### src/rtl/mac_seq_pkg.sv
// Shared types and widths for the MAC operand sequencer.
package mac_seq_pkg;

  localparam int OP_W  = 4;
  localparam int ACC_W = 8;

  typedef enum logic [2:0] {
    IDLE,
    CLEAR,
    RUN,
    DRAIN,
    DONE
  } seq_state_t;

  typedef struct packed {
    logic [OP_W-1:0] a;
    logic [OP_W-1:0] b;
    logic            cin;
  } mac_op_t;

endpackage

### src/rtl/mac_op_fifo.sv
// Synchronous operand FIFO; pointers carry one extra bit so full and empty
// are told apart when the index bits match.
module mac_op_fifo
  import mac_seq_pkg::*;
#(
  parameter int DEPTH = 4
) (
  input  logic    clk,
  input  logic    rst,
  input  logic    push,
  input  mac_op_t din,
  input  logic    pop,
  output mac_op_t dout,
  output logic    full,
  output logic    empty
);

  localparam int AW = $clog2(DEPTH);

  mac_op_t       mem [DEPTH];
  logic [AW:0]   wr_ptr, rd_ptr;
  logic          do_push, do_pop;

  assign empty   = (wr_ptr == rd_ptr);
  assign full    = (wr_ptr[AW] != rd_ptr[AW]) && (wr_ptr[AW-1:0] == rd_ptr[AW-1:0]);
  assign do_pop  = pop && !empty;
  // a pop in the same cycle frees the slot the push lands in
  assign do_push = push && (!full || do_pop);
  assign dout    = mem[rd_ptr[AW-1:0]];

  always_ff @(posedge clk or negedge rst) begin
    if (!rst) begin
      wr_ptr <= '0;
      rd_ptr <= '0;
    end else begin
      if (do_push) wr_ptr <= wr_ptr + 1'b1;
      if (do_pop)  rd_ptr <= rd_ptr + 1'b1;
    end
  end

  always_ff @(posedge clk) begin
    if (do_push) mem[wr_ptr[AW-1:0]] <= din;
  end

endmodule

### src/rtl/mac_dot_sequencer.sv
// Operand sequencer for the 4-bit MAC: clears the accumulator, issues len
// queued (a,b,cin) triples, drains the MAC pipe and returns {sum, carry}.
// Build option MAC_SEQ_OVF_STICKY_EN: m_ovf is the OR of cout over the frame.
module mac_dot_sequencer
  import mac_seq_pkg::*;
#(
  parameter int DEPTH   = 4,
  parameter int MAC_LAT = 1
) (
  input  logic             clk,
  input  logic             rst,
  input  logic             start,
  input  logic [7:0]       len,
  input  logic             s_valid,
  output logic             s_ready,
  input  logic [OP_W-1:0]  s_a,
  input  logic [OP_W-1:0]  s_b,
  input  logic             s_cin,
  output logic [OP_W-1:0]  mac_a,
  output logic [OP_W-1:0]  mac_b,
  output logic             mac_cin,
  output logic             mac_clr,
  input  logic [ACC_W-1:0] mac_result,
  input  logic             mac_cout,
  output logic             m_valid,
  input  logic             m_ready,
  output logic [ACC_W-1:0] m_sum,
  output logic             m_ovf,
  output logic             busy
);

  // DRAIN spans the cycle showing the last operand plus MAC_LAT+1 zero cycles
  localparam int STAGES = MAC_LAT + 1;

  seq_state_t      state;
  logic [7:0]      cnt;
  logic [STAGES:0] vld_pipe;
  mac_op_t         push_op, head;
  logic            full, empty, pop, ovf_cap;

  assign push_op = '{a: s_a, b: s_b, cin: s_cin};
  assign s_ready = !full;
  assign pop     = (state == RUN) && !empty && (cnt != 8'd0);
  assign busy    = (state != IDLE);

  mac_op_fifo #(.DEPTH(DEPTH)) u_fifo (
    .clk   (clk),
    .rst   (rst),
    .push  (s_valid & s_ready),
    .din   (push_op),
    .pop   (pop),
    .dout  (head),
    .full  (full),
    .empty (empty)
  );

`ifdef MAC_SEQ_OVF_STICKY_EN
  logic ovf_acc;

  always_ff @(posedge clk or negedge rst) begin
    if (!rst)                              ovf_acc <= 1'b0;
    else if (state == CLEAR)               ovf_acc <= mac_cout;
    else if (state == RUN || state == DRAIN) ovf_acc <= ovf_acc | mac_cout;
  end

  assign ovf_cap = ovf_acc | mac_cout;
`else
  assign ovf_cap = mac_cout;
`endif

  always_ff @(posedge clk or negedge rst) begin
    if (!rst) begin
      state    <= IDLE;
      cnt      <= 8'd0;
      vld_pipe <= '0;
      mac_a    <= '0;
      mac_b    <= '0;
      mac_cin  <= 1'b0;
      mac_clr  <= 1'b1;
      m_valid  <= 1'b0;
      m_sum    <= '0;
      m_ovf    <= 1'b0;
    end else begin
      // the MAC adds every edge, so anything but a pop feeds it 0*0+0
      mac_a   <= '0;
      mac_b   <= '0;
      mac_cin <= 1'b0;
      mac_clr <= 1'b0;
      case (state)
        IDLE: begin
          if (start) begin
            cnt     <= len;
            mac_clr <= 1'b1;
            state   <= CLEAR;
          end
        end
        CLEAR: begin
          vld_pipe <= {{STAGES{1'b0}}, 1'b1};
          state    <= (cnt == 8'd0) ? DRAIN : RUN;
        end
        RUN: begin
          if (pop) begin
            mac_a   <= head.a;
            mac_b   <= head.b;
            mac_cin <= head.cin;
            cnt     <= cnt - 8'd1;
            if (cnt == 8'd1) begin
              vld_pipe <= {{STAGES{1'b0}}, 1'b1};
              state    <= DRAIN;
            end
          end
        end
        DRAIN: begin
          if (vld_pipe[STAGES]) begin
            m_sum   <= mac_result;
            m_ovf   <= ovf_cap;
            m_valid <= 1'b1;
            state   <= DONE;
          end else begin
            vld_pipe <= vld_pipe << 1;
          end
        end
        DONE: begin
          if (m_ready) begin
            m_valid <= 1'b0;
            state   <= IDLE;
          end
        end
        default: state <= IDLE;
      endcase
    end
  end

endmodule
### config.mk
export PLATFORM = ihp-sg13g2
export DESIGN_NAME = mac_dot_sequencer
export DESIGN_NICKNAME = d
export VERILOG_FILES = /design/src/rtl/mac_seq_pkg.sv /design/src/rtl/mac_op_fifo.sv /design/src/rtl/mac_dot_sequencer.sv
export SDC_FILE = /design/constraint.sdc
export NUM_CORES = 1
export LEC_CHECK = 0
export ABC_CLOCK_PERIOD_IN_PS = 1200
export BUFFER_PORTS_ARGS = -buffer_cell sg13g2_buf_1
export CAP_MARGIN = 25
export CORE_ASPECT_RATIO = 0.9
export CORE_UTILIZATION = 56
export DETAILED_ROUTE_END_ITERATION = 10
export PLACE_DENSITY = 0.79
export SYNTH_ARGS = -nofsm -noshare
export SYNTH_HDL_FRONTEND = slang
export SYNTH_SLANG_ARGS = --single-unit
### constraint.sdc
create_clock -name clk -period 1.2 [get_ports clk]
set_input_delay 0 -clock clk [delete_from_list [all_inputs] [get_ports clk]]
set_output_delay 0 -clock clk [all_outputs]
set_load 0.005 [all_outputs]
Word-level counts from Yosys, hierarchy flattened:

Memory sizes are Yosys's and may differ from the RTL's.
Cells that the tools add are included.

* multiply operators: 0
* equality and inequality tests: 14
* divide/modulo/power cells: 0
* reductions and logical operators: 21
* add/sub/neg operators: 3
* order comparisons: 0
* mux-type cells: 27
* shifts and indexed selects: 0
* bitwise logic cells: 1

Operators with widths (number)
* 3-bit 2-to-1 mux: 8
* 4-bit 2-to-1 mux: 4
* 8-bit 2-to-1 mux: 2
* 8-bit case mux with 2 select lines: 1
* 3-bit case mux with 5 select lines: 1
* 1-bit 2-to-1 mux: 9
* 3-bit case mux with 3 select lines: 1
* 3-bit AND reduction: 3
* 8-bit by 1-bit == test with 1-bit output, second input constant: 1
* 8-bit logical NOT: 1
* 2-bit inequality test, second input constant: 4
* 8-bit nonzero test: 1
* 8-bit by 1-bit subtractor with 8-bit output, second input constant: 1
* 3-bit by 1-bit adder with 3-bit output, second input constant: 2
* 3-bit by 2-bit == test with 1-bit output, second input constant: 2
* 3-bit nonzero test: 2
* 1-bit logical AND: 5
* 5-bit AND reduction: 1
* 2-bit by 1-bit inequality test with 1-bit output, second input constant: 2
* 4-bit AND reduction: 1
* 2-bit nonzero test: 2
* 3-bit by 1-bit == test with 1-bit output, second input constant: 1
* 3-bit == test: 1
* 3-bit == test, second input constant: 1
* other kinds (8): 9

* RAM bits: 36
* bits in registers: 40
* logic and storage cells: 80
* ROM bits: 0
* input port bits: 31
* latch bits: 0
* memories kept: 1

Memory list
* u_fifo.mem: words 4, width 9, read ports 1, clocked after memory_dff 0, wr ports 1, line mac_op_fifo.sv:20 `mac_op_t mem [DEPTH];`

Logic depth before layout (Yosys ltp):

Gate-level depths: netlist (run 1).

* depth after elaboration: 9
* depth in mapped cells: 8

Modules after synthesis:

From an unflattened synthesis (run 1), not the netlist that was laid out.

* cell total of the unflattened synthesis: 283
* area total of the unflattened synthesis: 6433.7 um2

Modules (own cells, without submodules)
* mac_op_fifo: times used 1, cells each 123, area an instance 3505.4 um2, sequential area each 2057.5 um2
* mac_dot_sequencer: times used 1, cells each 160, area an instance 2928.3 um2, sequential area each 1665.6 um2

Worst setup path after synthesis (run 1):

No wires, ideal clock.

* kind: register to register
* start point: reg u_fifo.rd_ptr[0]
* end point: mem u_fifo.mem[1][0] (netlist bit)
* stages on the path, launching flop included: 9
* path slack: 0.096 ns
* arrival: 0.986 ns
* period minus slack after synthesis: 1.104 ns
* cell sequence: dfrbpq_1 buf_8 xor2_1 or3_1 buf_2 nand3_1 or2_1 buf_4 mux2_1

RTL lines
* start, declared: line mac_op_fifo.sv:21 `logic [AW:0] wr_ptr, rd_ptr;`
* start signal, assigned: line mac_op_fifo.sv:37 `if (do_pop) rd_ptr <= rd_ptr + 1'b1;`
* 2-bit == test *: line mac_op_fifo.sv:25 `assign full = (wr_ptr[AW] != rd_ptr[AW]) && (wr_ptr[AW-1:0] == rd_ptr[AW-1:0]);`
* 1-bit logical AND *: line mac_op_fifo.sv:25
* 1-bit logical NOT *: line mac_dot_sequencer.sv:42 `assign s_ready = !full;`
* net s_ready: line mac_dot_sequencer.sv:15 `output logic s_ready,`
* 1-bit bitwise AND or 1-bit logical OR (tied branches): line mac_dot_sequencer.sv:49, mac_op_fifo.sv:28
* 1-bit logical AND *: line mac_op_fifo.sv:28 `assign do_push = push && (!full || do_pop);`
* 1-bit 2-to-1 mux *: line mac_op_fifo.sv:42 `if (do_push) mem[wr_ptr[AW-1:0]] <= din;`
* 1-bit 2-to-1 mux (implied by the code) *: line mac_op_fifo.sv:42
* end, declared: line mac_op_fifo.sv:20

The timed path passes the listed nets; every way through them passes the cells marked *.

Worst setup path in the final report (run 1):

* start point: reg u_fifo.rd_ptr[1]
* end point: mem u_fifo.mem[1][4] (netlist bit)

* word-level cells in the longest chain between the ends: 9

Ends and longest elaborated chain
* 3-bit == test: line mac_op_fifo.sv:24 `assign empty = (wr_ptr == rd_ptr);`
* 1-bit logical NOT: line mac_op_fifo.sv:26, mac_dot_sequencer.sv:43
* 1-bit logical AND (2 in series): line mac_dot_sequencer.sv:43 `assign pop = (state == RUN) && !empty && (cnt != 8'd0);`
* 1-bit logical AND: line mac_op_fifo.sv:26 `assign do_pop = pop && !empty;`
* 1-bit logical OR: line mac_op_fifo.sv:28
* 1-bit logical AND *: line mac_op_fifo.sv:28
* 1-bit 2-to-1 mux *: line mac_op_fifo.sv:42
* 1-bit 2-to-1 mux (implied by the code) *: line mac_op_fifo.sv:42

Mark *: on every way between the ends. The rest lies on a longest branch, timed or not.

==> impl_metrics.tcl, run 1 <==
set metrics [dict create \
    outcome "finished, violations left" \
    violations "fanout limit" \
    rr_startpoint "u_fifo.rd_ptr[1]" \
    final_antenna_net_count 0 \
    maxClockFrequency_ghz 0.878 \
    portion_of_the_post_synthesis_area_used_by_sequential_elements_pct 59.8 \
    detailed_place.area_um2 7010 \
    grt_usage_pct 7.67 \
    timing.critical_path.arrival_ns 1.35 \
    timing.critical_path.from_type "register" \
    mostFrequentLayoutCell "sg13g2_buf_1" \
    switching_share_pct 23.6 \
    detail_route.drc_violations 0 \
    cts_htree_levels 4 \
    number_of_max_fanout_violations_in_the_final_report 1 \
    tightestPinTransition_ns 0.368 \
    finalWorstPathRequiredPeriod_ns 1.14 \
    post-route-cell-area_um2 7950 \
    type_of_the_most_critical_hold_path "input port to register" \
    cellInternalPower_mw 7.82 \
    ys_warn_count 1 \
    hold-path-cell-count 3 \
    well_tap_count 0 \
    post_synth_cell_types 32 \
    share_comb_of_total_power_pct 29.6 \
    globalRouteOverflowTotal 0 \
    grt_antenna_before_repair 0 \
    cts-root-to-sink-buffers 2 \
    ff2ff_setup_slack_ns 0.06 \
    floorplan.core_area_um2 10900 \
    finalClockSkew_ns 0.00686 \
    yosys_register_bits 76 \
    tritoncts.num_buffers 17 \
    syn-mean-instance-area_um2 23.2 \
    clock_tree_from_tritoncts "done" \
    tns_ns 0 \
    nNetsFinal 459 \
    crit-reg2reg-capture "u_fifo.mem[1][4]" \
    placement_rows 26 \
    commonest_non_fill_non_tap_cells_in_the_layout "sg13g2_buf_1, sg13g2_dfrbpq_1, sg13g2_mux2_1" \
    dieWidth_um 146 \
    cts_root_buffer "sg13g2_buf_4" \
    design.die.area_um2 19700 \
    first_pass_iters 4 \
    detailed_router_s_first_iteration_violation_count 187 \
    diodes 0 \
    setup_violations 0 \
    clkTransAtPathRegs_ns 0.03 \
    cellLeakagePower_nw 244 \
    power.clock.fraction_pct 16.2 \
    port-buffer-count 52 \
    drive_above_1_share_pct 7.67 \
    grt_start_max_net_pins 17 \
    vias_per_instance 5.75 \
    area.growth.synth_to_final_pct 27.8 \
    gpl.final_weighted_congestion 0.487 \
    route.vias.total 2471 \
    whs_endpoint "m_sum[2]" \
    setup.worst_path.class "register to register" \
    synthFlopType "sg13g2_dfrbpq_1" \
    grt_setup_unrepaired "true" \
    net-switching-power_mw 2.42 \
    crit_path_max_fanout 6 \
    wl_per_cell_um 24.2 \
    syn_area_um2 6220 \
    initial_core_util_pct 57.4 \
    slew_limit_fails 0 \
    setup.worst_path.end_class "register" \
    grt_pass1_vias 2646 \
    power_frac_seq_pct 54.2 \
    postSynthCellCount 268 \
    vdd_ir_drop_max_mv 9.79 \
    power_per_cell_area_nw_per_um2 1290 \
    ff2ff_path_depth 6 \
    wl_um 10400 \
    finalPower_mw 10.2 \
    design.portCount 53 \
    dp_hpwl_um 7500 \
    hold_wc_startpoint "mac_result[2]" \
    cp.required_ns 1.41 \
    fin_hold_ws_ns 0.215 \
    max_cap_violations 0 \
    die_h_um 135 \
    clkLatencyLatePin_ns 0.34 \
    min_period_over_period_pct 94.9 \
    final_hold_viol_count 0 \
    max_slew_margin_pct 85.3 \
    global_route_wire_length_before_repair_um 16700 \
    cts_sinks 76 \
]
[power by group through the flow]
| stage | combinational (mW) | clock [mW] | sequential [mW] |
|---|---|---|---|
| 6_report | 3.03 | 1.66 | 5.55 |
| 5_1_grt | 3.32 | 1.80 | 5.65 |
| 4_1_cts | 3.00 | 1.69 | 5.55 |
| 3_5_place_dp | 2.91 | 0 | 5.58 |
| 3_3_place_gp | 2.85 | 0 | 5.54 |
| 2_1_floorplan | 2.18 | 0 | 5.50 |
[worst max-delay path by stage]
stage	cells after the start	startpoint	end
global route	6	u_fifo.rd_ptr[2]	u_fifo.rd_ptr[0]
detailed placement	6	cnt[5]	u_fifo.rd_ptr[0]
finish	6	u_fifo.rd_ptr[1]	u_fifo.mem[1][4]
CTS	6	u_fifo.wr_ptr[2]	u_fifo.mem[1][5]
floorplan	8	u_fifo.rd_ptr[0]	u_fifo.mem[1][0]
global placement	6	cnt[5]	u_fifo.rd_ptr[0]
[cell usage after synthesis (5+ instances only)]
cell type	count	area, um2
sg13g2_a21oi_1	7	63.5
sg13g2_a22oi_1	8	86.8
sg13g2_and2_1	13	118
sg13g2_buf_1	7	50.8
sg13g2_dfrbpq_1	76	3720
sg13g2_inv_1	13	70.8
sg13g2_mux2_1	45	816
sg13g2_mux4_1	9	343
sg13g2_nand2_1	8	58.1
sg13g2_nand3_1	5	45.4
sg13g2_nand4_1	5	54.4
sg13g2_nor2_1	6	43.5
sg13g2_o21ai_1	21	191
sg13g2_xnor2_1	6	87.1
[area by class of cell]
class                      instances  area (um2)
tie                               36         261
inverter                          13        70.8
clock buffer                      17         392
sequential                        76        3720
multi-input combinational        163        2280
clock inverter                     4        21.8
timing repair buffer             121        1200
fill                             441        2900
[state kept, by name, summed over array words and instances, names as in the netlist]
register,count
state,3
u_fifo.wr_ptr,3
u_fifo.mem,36
mac_b,4
mac_cin,1
vld_pipe,3
mac_a,4
cnt,8
mac_clr,1
m_valid,1
u_fifo.rd_ptr,3
m_ovf,1
m_sum,8
[logic make-up after synthesis]
family | count (synthesis) | synth area share, %
flops | 76 | 59.8
simple gates | 60 | 9.36
mux | 54 | 18.6
compound gates | 39 | 6.12
buf+inv | 28 | 3.62
xor+xnor | 10 | 2.33
other cells | 1 | 0.117
[stage by stage]
| stage | cells | utilization (%) | setup slack (ns) |
|---|---|---|---|
| 5_1_grt | 430 | 73.3 | -0.0206 |
| 6_report | 430 | 73.3 | 0.0607 |
| 2_1_floorplan | 303 | - | 0.0958 |
| 3_3_place_gp | 378 | 64.6 | 0.0170 |
| 4_1_cts | 429 | 73.0 | 0.00525 |
| 3_5_place_dp | 378 | 64.6 | 0.00144 |
[timing repair]
| action | 4_1_cts | 5_1_grt |
|---|---|---|
| hold buffers | 30 | 0 |
| setup buffers | 0 | 1 |
| endpoints found under the setup margin | 5 | 41 |
| endpoints found under the hold margin | 61 | 0 |
| gates resized for setup | 1 | 9 |
| pin swaps | 1 | 2 |
[layer usage]
metal | GRT usage (%) | wire (um)
Metal2 | 20.3 | 5800
Metal5 | 0 | 0
Metal3 | 11.6 | 4450
Metal4 | 0 | 163
[worst max-delay path, stage by stage (launching register included)]
cell             delay [ns]
sg13g2_dfrbpq_1        0.19
sg13g2_xor2_1          0.13
sg13g2_or3_1           0.18
sg13g2_nand3_1         0.13
sg13g2_or2_1           0.14
sg13g2_buf_4           0.11
sg13g2_mux2_1          0.14
Note: power is estimated with default switching activity, not from simulation.
==> run 2, diff against run 1 <==
--- a/config.mk
+++ b/config.mk
@@ -5,13 +5,15 @@
 export SDC_FILE = /design/constraint.sdc
 export NUM_CORES = 1
 export LEC_CHECK = 0
-export ABC_CLOCK_PERIOD_IN_PS = 1200
+export ABC_CLOCK_PERIOD_IN_PS = 1250
 export BUFFER_PORTS_ARGS = -buffer_cell sg13g2_buf_1
 export CAP_MARGIN = 25
 export CORE_ASPECT_RATIO = 0.9
 export CORE_UTILIZATION = 56
 export DETAILED_ROUTE_END_ITERATION = 10
 export PLACE_DENSITY = 0.79
+export RECOVER_POWER = 100
+export SETUP_SLACK_MARGIN = 0.2
 export SYNTH_ARGS = -nofsm -noshare
 export SYNTH_HDL_FRONTEND = slang
 export SYNTH_SLANG_ARGS = --single-unit
==> constraint.sdc (replaced) <==
create_clock -name clk -period 1.25 [get_ports clk]
set_input_delay 0 -clock clk [delete_from_list [all_inputs] [get_ports clk]]
set_output_delay 0 -clock clk [all_outputs]
set_load 0.005 [all_outputs]
==> run 2 against run 1 <==
  * The run still ends with fanout limit unresolved
  * Final area up 3.5%
  * Maximum frequency fell by 3.0%
  * Non-clock buffer count is 18 higher
  * Clock skew decreased by 0.0026 ns
  * Register-to-register slack is essentially flat
  * Die area stayed put
  * Clock power decreased by 4%
  * Via count is 5.9% higher
  * Worst setup slack gained 0.014 ns
  * Global-route usage rose by 0.61 points
  * Flip-flop and latch count stayed put
  * Critical path type unchanged
  * Highest routed layer unchanged
==> impl_metrics.tcl, run 2 (same netlist as run 1, synthesis figures left out) <==
set metrics [dict create \
    power_per_cell_area_nw_per_um2 1250 \
    dp_hpwl_um 7900 \
    crit_path_cell_trace "xor2_1, buf_1, nor3_1, nor3_2, or2_2, buf_8, a22oi_1" \
    dp_cells 375 \
    largest_register_ff_count 36 \
    post-route-cell-area_um2 8230 \
    grt_usage_pct 8.28 \
    detail_route.drc_violations 0 \
    maxClockFrequency_ghz 0.851 \
    tns_ns 0 \
    rr_startpoint "u_fifo.rd_ptr[0]" \
    detailed_place.area_um2 7010 \
    gpl.final_weighted_congestion 0.482 \
    type_of_the_most_critical_hold_path "input port to register" \
    min_period_over_period_pct 94.0 \
    timing.critical_path.from_type "register" \
    wl_um 11500 \
    violations "fanout limit" \
    placement_rows 26 \
    layout.cells.non_filler 448 \
    well_tap_count 0 \
    vias_per_instance 5.84 \
    first_pass_iters 4 \
    mostFrequentLayoutCell "sg13g2_buf_1" \
    dieWidth_um 146 \
    fin_hold_ws_ns 0.0855 \
    drive_above_1_share_pct 12.1 \
    nNetsFinal 477 \
    whs_endpoint "u_fifo.mem[2][7]" \
    max_slew_margin_pct 88.6 \
    globalRouteOverflowTotal 0 \
    metal3WireLength_um 4640 \
    design.die.area_um2 19700 \
    crit_path_max_fanout 4 \
    setup.worst_path.class "register to register" \
    max_cap_violations 0 \
    diodes 0 \
    initial_core_util_pct 57.4 \
    setup_violations 0 \
    cts-root-to-sink-buffers 2 \
    timing.critical_path.arrival_ns 1.38 \
    area.growth.synth_to_final_pct 32.3 \
    floorplan.core_area_um2 10900 \
    filler_cell_count 418 \
    cts_htree_levels 4 \
    setup.worst_path.end_class "register" \
    grt_pass1_vias 2785 \
    final_antenna_net_count 0 \
    global_route_wire_length_before_repair_um 18100 \
    clock_tree_from_tritoncts "done" \
    ff2ff_setup_slack_ns 0.07 \
    design.portCount 53 \
    cts_root_buffer "sg13g2_buf_4" \
    outcome "finished, violations left" \
    route.vias.total 2617 \
    path_buf_inv 2 \
    detailed_router_s_first_iteration_violation_count 129 \
    grt_setup_unrepaired "true" \
    die_h_um 135 \
    cts_sinks 76 \
    clkTransAtPathRegs_ns 0.03 \
    cp_slowest_stage_delay_ns 0.20 \
    port-buffer-count 52 \
    finalClockSkew_ns 0.00429 \
    ff2ff_path_depth 7 \
    slew_limit_fails 0 \
    wirelength_metal2_um 6600 \
    critical_path.top_delay_family "simple AND/OR/NAND/NOR gates" \
    cellLeakagePower_nw 233 \
    tritoncts.num_buffers 17 \
    final_hold_viol_count 0 \
    hold-path-cell-count 4 \
    clkLatencyLatePin_ns 0.33 \
    cp.required_ns 1.45 \
    routed-wl-metal4_um 218 \
    hold_wc_startpoint "s_valid" \
    grt_start_max_net_pins 17 \
    wl_per_cell_um 25.6 \
    grt_antenna_before_repair 0 \
    crit-reg2reg-capture "cnt[4]" \
    tightestPinTransition_ns 0.287 \
    finalWorstPathRequiredPeriod_ns 1.18 \
    vdd_ir_drop_max_mv 17.3 \
    critPathSlowestCell "sg13g2_nor3_1" \
    number_of_max_fanout_violations_in_the_final_report 1 \
    commonest_non_fill_non_tap_cells_in_the_layout "sg13g2_buf_1, sg13g2_dfrbpq_1, sg13g2_mux2_1" \
]
==> run 2: cell count changes in the layout (fill, tap and decap cells not counted), moves of 7 or more <==
cell / delta
sg13g2_dfrbpq_1: -8
sg13g2_buf_1: +14
sg13g2_dfrbpq_2: +8
sg13g2_buf_8: +7
==> run 2: what timing repair did <==
item                                    4_1_cts  5_1_grt
pin swaps                                    17       17
resized for setup                            28       23
hold buffers                                 30        0
cloned                                        0        0
endpoints found under the hold margin        61        0
endpoints found under the setup margin       68       69
setup buffers                                14        8
==> run 2: where the power goes <==
| part | internal [mW] | switching (mW) | total, mW |
|---|---|---|---|
| Combinational | 1.92 | 1.41 | 3.33 |
| Sequential | 4.93 | 0.471 | 5.40 |
| Clock | 0.973 | 0.627 | 1.60 |
==> run 2: layout make-up <==
cell class | count | area [um2] | area share (%)
Clock buffer | 17 | 392 | 4.76
Clock inverter | 4 | 21.8 | 0.264
Inverter | 13 | 70.8 | 0.859
Multi-Input combinational cell | 163 | 2320 | 28.1
Sequential cell | 76 | 3740 | 45.4
Tie cell | 36 | 261 | 3.17
Timing Repair Buffer | 139 | 1430 | 17.4
==> run 2: worst max path at each step <==
stage                           from               end  slack (ns)  cells after the start
global placement    u_fifo.wr_ptr[2]  u_fifo.mem[2][3]        0.10                      5
CTS                 u_fifo.rd_ptr[1]  u_fifo.mem[0][7]        0.16                      6
global route        u_fifo.rd_ptr[0]            cnt[1]        0.02                      6
detailed placement            cnt[4]          mac_a[2]        0.07                      6
floorplan           u_fifo.rd_ptr[0]  u_fifo.mem[1][0]        0.15                      8
finish              u_fifo.rd_ptr[0]            cnt[4]        0.07                      7
==> run 2: metrics by stage <==
stage	utilization [%]	setup slack, ns	power (mW)
after floorplan	-	0.150	7.40
after global placement	64.6	0.102	8.06
after detailed placement	64.6	0.0729	8.19
after CTS	74.8	0.164	10.2
after global routing	75.9	0.0176	10.9
final	75.9	0.0749	10.3
==> run 2: routing by layer <==
metal,global-route usage (%),up-vias,share of wire (%)
Metal1,-,1361,-
Metal2,22.4,1207,58
Metal3,12.2,49,40
Metal4,0.0728,0,1.9
Metal5,0,-,0
==> run 2: tightest hold or removal path, stage by stage <==
cell            delay [ns]
sg13g2_buf_1          0.08
sg13g2_nand4_1        0.08
sg13g2_buf_2          0.10
sg13g2_mux2_1         0.10
==> run 3, diff against run 2 <==
--- a/config.mk
+++ b/config.mk
@@ -6,12 +6,12 @@
 export NUM_CORES = 1
 export LEC_CHECK = 0
 export ABC_CLOCK_PERIOD_IN_PS = 1250
-export BUFFER_PORTS_ARGS = -buffer_cell sg13g2_buf_1
 export CAP_MARGIN = 25
 export CORE_ASPECT_RATIO = 0.9
-export CORE_UTILIZATION = 56
+export CORE_UTILIZATION = 45
 export DETAILED_ROUTE_END_ITERATION = 10
-export PLACE_DENSITY = 0.79
+export DONT_BUFFER_PORTS = 1
+export PLACE_DENSITY = 0.6
 export RECOVER_POWER = 100
 export SETUP_SLACK_MARGIN = 0.2
 export SYNTH_ARGS = -nofsm -noshare
==> run 3 against run 2 <==
  * The flow still finishes with violations (fanout limit)
  * First-iteration DRC count is 41% higher
  * Power is 1.4% lower
  * Cell count is 10% lower
  * Critical endpoint is now u_fifo.mem[0][2]
  * Global-route usage is 1.8 points lower
  * Clock skew is 0.0073 ns higher
  * Critical path depth stayed put
  * Final area is 4.5% lower
  * Hold slack worse by 0.026 ns
  * Sequential power hardly changed
  * Wire length is 6.5% lower
  * Critical path type unchanged
  * Largest cell class unchanged
==> impl_metrics.tcl, run 3 (same netlist as run 1, synthesis figures left out) <==
set metrics [dict create \
    outcome "finished, violations left" \
    violations "fanout limit" \
    switching_share_pct 23.6 \
    cts_sinks 76 \
    wl_um 10700 \
    setup_slack_ns 0.102 \
    crit_path_max_fanout 8 \
    cp.required_ns 1.47 \
    route.vias.total 2359 \
    tritoncts.num_buffers 17 \
    vias_per_instance 5.87 \
    setup.worst_path.class "register to register" \
    cp_slowest_stage_delay_ns 0.19 \
    critical_path.top_delay_family "simple AND/OR/NAND/NOR gates" \
    dieWidth_um 159 \
    layout.cells.non_filler 402 \
    max_cap_violations 0 \
    finalClockSkew_ns 0.0116 \
    initial_core_util_pct 46.0 \
    power.clock.fraction_pct 15.9 \
    dp_slack_ns 0.0332 \
    well_tap_count 0 \
    area.growth.synth_to_final_pct 26.3 \
    finalPower_mw 10.2 \
    detailed_router_s_first_iteration_violation_count 182 \
    critPathSlowestCell "sg13g2_dfrbpq_1" \
    timing.critical_path.arrival_ns 1.37 \
    share_comb_of_total_power_pct 31.3 \
    filler_cell_count 675 \
    wl_per_cell_um 26.7 \
    cellInternalPower_mw 7.78 \
    globalRouteOverflowTotal 0 \
    min_period_over_period_pct 91.9 \
    nNetsFinal 431 \
    final_hold_viol_count 0 \
    cts-root-to-sink-buffers 2 \
    finalWorstPathRequiredPeriod_ns 1.15 \
    grt_setup_unrepaired "true" \
    critPathMostFrequentCell "sg13g2_or3_1" \
    power_frac_seq_pct 52.8 \
    final_antenna_net_count 0 \
    cts_htree_levels 4 \
    max_slew_margin_pct 76.8 \
    tns_ns 0 \
    design.portCount 53 \
    tightestPinTransition_ns 0.582 \
    setup_violations 0 \
    number_of_max_fanout_violations_in_the_final_report 2 \
    grt_antenna_before_repair 0 \
    drive_above_1_share_pct 10.7 \
    fin_hold_ws_ns 0.0595 \
    timing.critical_path.from_type "register" \
    path_buf_inv 2 \
    diodes 0 \
    first_pass_iters 4 \
    net-switching-power_mw 2.41 \
    global_route_wire_length_before_repair_um 16700 \
    type_of_the_most_critical_hold_path "input port to register" \
    maxClockFrequency_ghz 0.871 \
    dp_hpwl_um 7200 \
    gpl.final_weighted_congestion 0.489 \
    mostFrequentLayoutCell "sg13g2_dfrbpq_1" \
    final_util_pct 58.1 \
    post-route-cell-area_um2 7860 \
    cts_root_buffer "sg13g2_buf_4" \
    dp_cells 319 \
    power_per_cell_area_nw_per_um2 1300 \
    design.die.area_um2 23300 \
    setup.worst_path.end_class "register" \
    grt_start_max_net_pins 41 \
    clkTransAtPathRegs_ns 0.03 \
    grt_usage_pct 6.48 \
    cellLeakagePower_nw 416 \
    detail_route.drc_violations 0 \
    clock_tree_from_tritoncts "done" \
    vdd_ir_drop_max_mv 22.4 \
    slew_limit_fails 0 \
    placement_rows 29 \
    commonest_non_fill_non_tap_cells_in_the_layout "sg13g2_dfrbpq_1, sg13g2_buf_1, sg13g2_mux2_1" \
    grt_pass1_vias 2494 \
    die_h_um 147 \
    largest_register_ff_count 36 \
    crit_path_cell_trace "xor2_1, or3_1, buf_1, nand2_2, or3_1, buf_8, mux2_1" \
    port-buffer-count 0 \
    detailed_place.area_um2 6580 \
    floorplan.core_area_um2 13500 \
    clkLatencyLatePin_ns 0.34 \
]
-- run 3: worst register-to-register path, stage delays in order (launching register included) --
cell	delay [ns]
sg13g2_dfrbpq_1	0.19
sg13g2_xor2_1	0.13
sg13g2_or3_1	0.15
sg13g2_buf_1	0.10
sg13g2_nand2_2	0.05
sg13g2_or3_1	0.16
sg13g2_buf_8	0.11
sg13g2_mux2_1	0.13
-- run 3: what timing repair did --
item | in CTS | in global routing
setup endpoints to repair | 67 | 71
hold buffers | 29 | 2
gates resized for setup | 14 | 30
pin swaps | 8 | 21
hold endpoints to repair | 98 | 40
setup buffers | 14 | 17
-- run 3: cell type report --
type                    instances  area, um2  share of cell area, %
multi-input cells             163       2290                   29.2
inverters                      13       70.8                  0.900
flip-flops and latches         76       3730                   47.5
tie cells                      36        261                   3.32
repair buffers                 93       1090                   13.8
clock inverters                 4       21.8                  0.277
clock buffers                  17        392                   4.98
-- run 3: final timing paths --
kind,endpoint,slack (ns),cells after the start,startpoint
worst max-delay path,u_fifo.mem[0][2],0.10,7,u_fifo.rd_ptr[0]
worst min-delay path,u_fifo.mem[1][3],0.06,4,s_valid
worst max register to register,u_fifo.mem[0][2],0.10,7,u_fifo.rd_ptr[0]
worst min register to register,u_fifo.rd_ptr[2],0.30,1,u_fifo.rd_ptr[2]
max in group asynchronous,u_fifo.wr_ptr[1],0.47,2,rst
min in group asynchronous,m_sum[3],0.73,2,rst
-- run 3: layer usage --
metal	routed length (um)	vias up	part of all wire [%]	track usage [%]
Metal5	0	-	0	0
Metal4	286	0	2.7	0.177
Metal3	4570	54	43	9.84
Metal2	5860	1048	55	16.8
Metal1	-	1257	-	-
-- run 3: power groups by stage --
stage,Clock (mW),Combinational [mW],Sequential (mW)
after detailed placement,0,2.59,5.41
after global routing,1.76,3.51,5.48
after floorplan,0,2.12,5.28
after CTS,1.65,2.80,5.39
after global placement,0,2.56,5.41
final,1.62,3.19,5.38
